==> src/rtl/rv_iommu_pkg.sv <==
// Shared walker indices and arbiter state encoding for the IOMMU data-structure read path.
package rv_iommu_pkg;

  localparam int unsigned RD_DDT = 0;
  localparam int unsigned RD_PDT = 1;
  localparam int unsigned RD_PTW = 2;
  localparam int unsigned RD_MSI = 3;

  typedef enum logic [0:0] {
    IDLE  = 1'b0,
    ISSUE = 1'b1
  } arb_state_e;

endpackage

==> src/rtl/rv_iommu_grant_fifo.sv <==
// In-order record of which walker owns each queued/in-flight read; head names the next R beat's owner.
module rv_iommu_grant_fifo #(
  parameter int unsigned DEPTH = 4,
  parameter int unsigned WIDTH = 2,
  localparam int unsigned CNT_W = $clog2(DEPTH) + 1
) (
  input  logic             clk_i,
  input  logic             rst_i,
  input  logic             push_i,
  input  logic [WIDTH-1:0] din_i,
  input  logic             pop_i,
  output logic [WIDTH-1:0] dout_o,
  output logic             full_o,
  output logic             empty_o,
  output logic [CNT_W-1:0] count_o
);

  localparam int unsigned PTR_W = $clog2(DEPTH);

  logic [WIDTH-1:0] mem_q [DEPTH];
  logic [PTR_W-1:0] wr_ptr_q, wr_ptr_d;
  logic [PTR_W-1:0] rd_ptr_q, rd_ptr_d;
  logic [CNT_W-1:0] count_q, count_d;
  logic             do_push, do_pop;

  assign full_o  = (count_q == CNT_W'(DEPTH));
  assign empty_o = (count_q == '0);
  assign do_push = push_i & ~full_o;
  assign do_pop  = pop_i & ~empty_o;

  always_comb begin
    wr_ptr_d = wr_ptr_q;
    rd_ptr_d = rd_ptr_q;
    count_d  = count_q;
    if (do_push) wr_ptr_d = wr_ptr_q + PTR_W'(1);
    if (do_pop)  rd_ptr_d = rd_ptr_q + PTR_W'(1);
    case ({do_push, do_pop})
      2'b10:   count_d = count_q + CNT_W'(1);
      2'b01:   count_d = count_q - CNT_W'(1);
      default: count_d = count_q;
    endcase
  end

  always_ff @(posedge clk_i or posedge rst_i) begin
    if (rst_i) begin
      wr_ptr_q <= '0;
      rd_ptr_q <= '0;
      count_q  <= '0;
    end else begin
      wr_ptr_q <= wr_ptr_d;
      rd_ptr_q <= rd_ptr_d;
      count_q  <= count_d;
    end
  end

  // Storage needs no reset: entries are only read while count says they are valid.
  always_ff @(posedge clk_i) begin
    if (do_push) mem_q[wr_ptr_q] <= din_i;
  end

  assign dout_o  = mem_q[rd_ptr_q];
  assign count_o = count_q;

endmodule

==> src/rtl/rv_iommu_mem_rd_arbiter.sv <==
// Serialises walker reads onto the single-ID ds AR channel and steers in-order R beats back to their owner.
// Define RV_IOMMU_ARB_FIXED_PRIO_EN for fixed priority (walker 0 highest) instead of round-robin.
module rv_iommu_mem_rd_arbiter
  import rv_iommu_pkg::*;
#(
  parameter int unsigned N_REQ      = 4,
  parameter int unsigned ADDR_WIDTH = 64,
  parameter int unsigned DATA_WIDTH = 64,
  parameter int unsigned MAX_OUTST  = 4
) (
  input  logic                        clk_i,
  input  logic                        rst_i,
  input  logic [N_REQ-1:0]            req_valid_i,
  input  logic [N_REQ*ADDR_WIDTH-1:0] req_addr_i,
  output logic [N_REQ-1:0]            req_ready_o,
  output logic [N_REQ-1:0]            rsp_valid_o,
  output logic [DATA_WIDTH-1:0]       rsp_data_o,
  output logic                        rsp_err_o,
  output logic                        mem_ar_valid_o,
  output logic [ADDR_WIDTH-1:0]       mem_ar_addr_o,
  input  logic                        mem_ar_ready_i,
  input  logic                        mem_r_valid_i,
  input  logic [DATA_WIDTH-1:0]       mem_r_data_i,
  input  logic                        mem_r_err_i,
  output logic                        mem_r_ready_o,
  output logic                        stray_o,
  output logic                        busy_o
);

  localparam int unsigned IDX_W = $clog2(N_REQ);
  localparam int unsigned CNT_W = $clog2(MAX_OUTST) + 1;

  logic [ADDR_WIDTH-1:0] req_addr [N_REQ];

  genvar gi;
  generate
    for (gi = 0; gi < N_REQ; gi++) begin : g_addr
      assign req_addr[gi] = req_addr_i[gi*ADDR_WIDTH +: ADDR_WIDTH];
    end
  endgenerate

  arb_state_e            state_q, state_d;
  logic [ADDR_WIDTH-1:0] addr_q, addr_d;
  logic [N_REQ-1:0]      rsp_valid_q, rsp_valid_d;
  logic [DATA_WIDTH-1:0] rsp_data_q, rsp_data_d;
  logic                  rsp_err_q, rsp_err_d;
  logic                  stray_q, stray_d;

  logic [IDX_W-1:0]      win;
  logic                  win_found;
  logic                  ar_fire;
  logic                  accept;
  logic                  fifo_full, fifo_empty, fifo_pop;
  logic [IDX_W-1:0]      fifo_head;
  logic [CNT_W-1:0]      fifo_count;

  assign win_found = |req_valid_i;

`ifdef RV_IOMMU_ARB_FIXED_PRIO_EN
  always_comb begin
    win = '0;
    for (int i = int'(N_REQ) - 1; i >= 0; i--) begin
      if (req_valid_i[i]) win = IDX_W'(i);
    end
  end
`else
  logic [IDX_W-1:0] rr_q, rr_d;
  logic [IDX_W-1:0] cand;

  // Walk from farthest to nearest so the candidate just after the pointer wins last.
  always_comb begin
    win  = '0;
    cand = '0;
    for (int k = int'(N_REQ); k >= 1; k--) begin
      cand = IDX_W'((int'(rr_q) + k) % int'(N_REQ));
      if (req_valid_i[cand]) win = cand;
    end
  end

  assign rr_d = accept ? win : rr_q;

  always_ff @(posedge clk_i or posedge rst_i) begin
    if (rst_i) rr_q <= IDX_W'(N_REQ - 1);
    else       rr_q <= rr_d;
  end
`endif

  // Full is judged on the pre-pop count, so a same-cycle R beat never frees a slot early.
  assign ar_fire = (state_q == ISSUE) & mem_ar_ready_i;
  assign accept  = win_found & ~fifo_full & ((state_q == IDLE) | ar_fire);

  always_comb begin
    state_d = state_q;
    addr_d  = addr_q;
    if (accept) begin
      state_d = ISSUE;
      addr_d  = req_addr[win];
    end else if (ar_fire) begin
      state_d = IDLE;
    end
  end

  always_comb begin
    req_ready_o = '0;
    if (accept) req_ready_o[win] = 1'b1;
  end

  assign fifo_pop = mem_r_valid_i & ~fifo_empty;

  always_comb begin
    rsp_valid_d = '0;
    if (fifo_pop) rsp_valid_d[fifo_head] = 1'b1;
    rsp_data_d = fifo_pop ? mem_r_data_i : rsp_data_q;
    rsp_err_d  = fifo_pop ? mem_r_err_i  : rsp_err_q;
    stray_d    = mem_r_valid_i & fifo_empty;
  end

  always_ff @(posedge clk_i or posedge rst_i) begin
    if (rst_i) begin
      state_q     <= IDLE;
      addr_q      <= '0;
      rsp_valid_q <= '0;
      rsp_data_q  <= '0;
      rsp_err_q   <= 1'b0;
      stray_q     <= 1'b0;
    end else begin
      state_q     <= state_d;
      addr_q      <= addr_d;
      rsp_valid_q <= rsp_valid_d;
      rsp_data_q  <= rsp_data_d;
      rsp_err_q   <= rsp_err_d;
      stray_q     <= stray_d;
    end
  end

  rv_iommu_grant_fifo #(
    .DEPTH (MAX_OUTST),
    .WIDTH (IDX_W)
  ) u_grant_fifo (
    .clk_i   (clk_i),
    .rst_i   (rst_i),
    .push_i  (accept),
    .din_i   (win),
    .pop_i   (fifo_pop),
    .dout_o  (fifo_head),
    .full_o  (fifo_full),
    .empty_o (fifo_empty),
    .count_o (fifo_count)
  );

  assign mem_ar_valid_o = (state_q == ISSUE);
  assign mem_ar_addr_o  = addr_q;
  assign mem_r_ready_o  = 1'b1;
  assign rsp_valid_o    = rsp_valid_q;
  assign rsp_data_o     = rsp_data_q;
  assign rsp_err_o      = rsp_err_q;
  assign stray_o        = stray_q;
  assign busy_o         = (state_q == ISSUE) | (fifo_count != '0);

endmodule

==> config.mk <==
export PLATFORM = ihp-sg13g2
export DESIGN_NAME = rv_iommu_mem_rd_arbiter
export DESIGN_NICKNAME = d
export VERILOG_FILES = /design/src/rtl/rv_iommu_pkg.sv /design/src/rtl/rv_iommu_grant_fifo.sv /design/src/rtl/rv_iommu_mem_rd_arbiter.sv
export SDC_FILE = /design/constraint.sdc
export NUM_CORES = 1
export LEC_CHECK = 0
export ABC_AREA = 1
export BUFFER_PORTS_ARGS = -buffer_cell sg13g2_buf_2
export CORE_AREA = 18 18 198 201
export DETAILED_ROUTE_END_ITERATION = 12
export DIE_AREA = 0 0 216 219
export PLACE_DENSITY = 0.91
export SLEW_MARGIN = 20
export SYNTH_ARGS = -nofsm -noshare
export SYNTH_HDL_FRONTEND = slang
export SYNTH_HIERARCHICAL = 1
export SYNTH_SLANG_ARGS = --single-unit
==> constraint.sdc <==
create_clock -name clk_i -period 4.2 [get_ports clk_i]
set_clock_uncertainty 0.05 [all_clocks]
set_input_delay 0.63 -clock clk_i [delete_from_list [all_inputs] [get_ports clk_i]]
set_output_delay 0.63 -clock clk_i [all_outputs]
set_load 0.01 [all_outputs]
==> key figures <==
Run status
  • Run status: complete, but fails checks
  • Failing checks: max-fanout violations

CTS
  • Gates resized, CTS repair: 0
  • Hold Buf Count CTS: 0
  • TritonCTS Buffers: 49
  • Root buffer cell: buf_8
  • Post-CTS Repair Setup Buffers: 0
  • Worst-Skew Late Latency: 0.36 ns
  • H-tree levels: 5
  • Max clock buf depth: 3
  • CTS tree: done
  • Clock Pin Slew Worst Setup and Hold Paths: 0.03 ns
  • # clock sinks: 152

Detailed routing
  • Drt wl/cell: 31.7 µm
  • Vias: 8930
  • DRC Markers: 0
  • Post-route antenna net violation count: 0
  • Metal2 wire length: 23900 µm
  • Vias per inst: 5.83
  • Metal3 wire length: 22500 µm
  • Total wire length: 48500 µm
  • DRT iter0 DRCs: 535
  • Routed wl Metal4: 2060 µm
  • Drt pass-1 iters: 5

Timing
  • Final period util: 0.607
  • Setup TNS: 0 ns
  • Final Max Tran Viols: 0
  • Transition time of the tightest slew-check pin: 0.364 ns
  • Maximum clock rate: 0.393 GHz
  • Max-fanout violation count: 1
  • Final Hold Fails: 0
  • Rel. slew slack: 0.855
  • Final setup vio count: 0
  • RSZ-0062 raised after global routing: false
  • Final min period: 2.55 ns

Placement
  • DP Wirelength: 39700 µm
  • Post-DP Area: 20000 µm²
  • RePlAce Congestion: 0.660
  • Port bufs: 468

Synth
  • Cell accounting for the most synthesized area: dfrbpq_1
  • Count leader, synth: nand3_1
  • Unique cell type count in the Yosys netlist: 31
  • Avg Cell Area, Syn: 16.5 µm²
  • Simple-Gate Fraction of Synth Area: 0.317
  • Yosys reg bits: 152
  • Leading post-synthesis cells by cell area: dfrbpq_1 47%, nand3_1 13%, mux2_1 7.5%, nor2b_1 6.2%, nand2b_1 3.8%
  • Post-synthesis xor/xnor area fraction: 0.00648
  • Main flop type after synthesis: dfrbpq_1
  • Mux cell area share after synthesis: 0.0765
  • Synth Instances: 952
  • Sequential area share after synthesis: 0.475
  • Synth top cells by count: 231 x nand3_1, 152 x dfrbpq_1, 108 x nor2b_1
  • Post-synthesis compound-gate area fraction: 0.0585
  • Main combinational cell family by area after synthesis: simple AND/OR/NAND/NOR gates
  • Post-synth top area share: 0.475
  • Post-Syn Area: 15700 µm²
  • Synth warn: 4

Critical path
  • R2r setup slk: 1.71 ns
  • Reg-to-Reg Start: rr_q[0]
  • R2R Path End: mem_ar_addr_o[28]
  • Crit-path max FO: 8
  • Worst Setup End Kind: output pin
  • Worst path arrival time: 1.87 ns
  • Worst R2R Path Depth: 17
  • Required time worst endpoint: 3.52 ns
  • Critical path type: flip-flop to output pin
  • Startpoint types: flip-flop

Floorplanning
  • Die Y: 219 µm
  • CORE AREA: 32600 µm²
  • Die ar.: 47300 µm²
  • Num rows: 48
  • Initial Utilization: 0.482
  • Die width: 216 µm
  • Well Taps: 0
  • IO Pins: 470

Global routing
  • Largest net degree at the start of global routing: 17
  • Initial antenna violation count: 0
  • Congestion Overflow GR: 0
  • Vias in the first global route: 9076
  • First-pass GRT wire length: 70100 µm
  • Overall Global Routing Usage: 0.132

Hold path
  • Hold Path Cell Cnt: 2
  • Hold Crit Class: flip-flop to flip-flop
  • Worst Hold Endpoint: u_grant_fifo/mem_q[0][1]
  • Hold Path Origin: u_grant_fifo/mem_q[0][1]

Final layout
  • Layout cell share with drive strength beyond 1: 0.394
  • Synthesis-to-layout area growth: 37.1%
  • Fin area: 21500 µm²
  • ANT cells: 0
  • Post-layout nets: 1854

Run
  • Maximum capacitance violations: 0
cell families after synthesis:
family,count (synthesis)
multiplexers,66
buffers and inverters,98
AND/OR/NAND/NOR,547
AO/OA/AOI/OAI,80
flip-flops,152
other,2
XOR/XNOR,7
final cells by class:
type                       count  area, µm²
fill                        1544      11100
sequential                   152       7450
multi-input combinational    700       7190
timing repair buffer         586       5100
clock buffer                  49       1500
inverter                      27        152
tie                            9       65.3
clock inverter                 8       43.5
critical path, stage by stage, from the launching register on:
cell and delay, ns:
dfrbpq_1 0.30, xnor2_1 0.24, and2_1 0.16, a21oi_1 0.06, a21oi_2 0.19, buf_1 0.22, nand2_1 0.15, nor2_1 0.08
buf_2 0.10
cells in the final DEF (no fill, tap or decap), drive strengths merged:
cell | synthesis | routed
buf | 71 | 635
nand3 | 231 | 231
dfrbpq | 152 | 152
nor2b | 138 | 138
nand2 | 80 | 80
nand2b | 67 | 67
mux2 | 66 | 66
a21oi | 66 | 66
inv | 27 | 35
nor2 | 20 | 20
o21ai | 11 | 11
tiehi | 2 | 9
xnor2 | 7 | 7
nor3 | 5 | 5
and2 | 2 | 2
a22oi | 2 | 2
nor4 | 1 | 1
or2 | 1 | 1
or4 | 1 | 1
a21o | 1 | 1
nand4 | 1 | 1
worst max path at each step:
stage	cells past startpoint	to	from	slack, ns
3_3_place_gp	17	mem_ar_addr_o[35]	req_valid_i[1]	1.59
4_1_cts	6	req_ready_o[3]	rr_q[0]	1.61
5_1_grt	6	req_ready_o[3]	rr_q[0]	1.46
6_report	8	req_ready_o[0]	rr_q[0]	1.65
3_5_place_dp	17	mem_ar_addr_o[26]	req_valid_i[1]	1.45
2_1_floorplan	1	mem_ar_addr_o[0]	rst_i	0.97
stage by stage:
stage / util / hold WS [ns] / cells / worst slack [ns]
2_1_floorplan: - / 0.210 / 959 / 0.973
3_3_place_gp: 0.613 / 0.222 / 1474 / 1.59
3_5_place_dp: 0.613 / 0.232 / 1474 / 1.45
4_1_cts: 0.660 / 0.242 / 1531 / 1.61
5_1_grt: 0.660 / 0.270 / 1531 / 1.46
6_report: 0.660 / 0.243 / 1531 / 1.65
routing by layer:
metal   up-vias  track usage  part of all wire
Metal5        -            0            0.0015
Metal4        6      0.00601             0.042
Metal3      347        0.215              0.46
Metal2     4093        0.318              0.49
Metal1     4484            -                 -
flip-flops by register name, indices dropped and copies added, names as in the netlist:
name and cells:
rsp_data_o 64, stray_o 1, rsp_err_o 1, u_grant_fifo/count_o 3, mem_ar_addr_o 64, u_grant_fifo/wr_ptr_q 2, rr_q 2, u_grant_fifo/rd_ptr_q 2
mem_ar_valid_o 1, rsp_valid_o 4, u_grant_fifo/mem_q 8
Power is left out: the tool's default activity adds up to more than one toggle a clock period on the data nets, which glitch-free logic cannot reach.
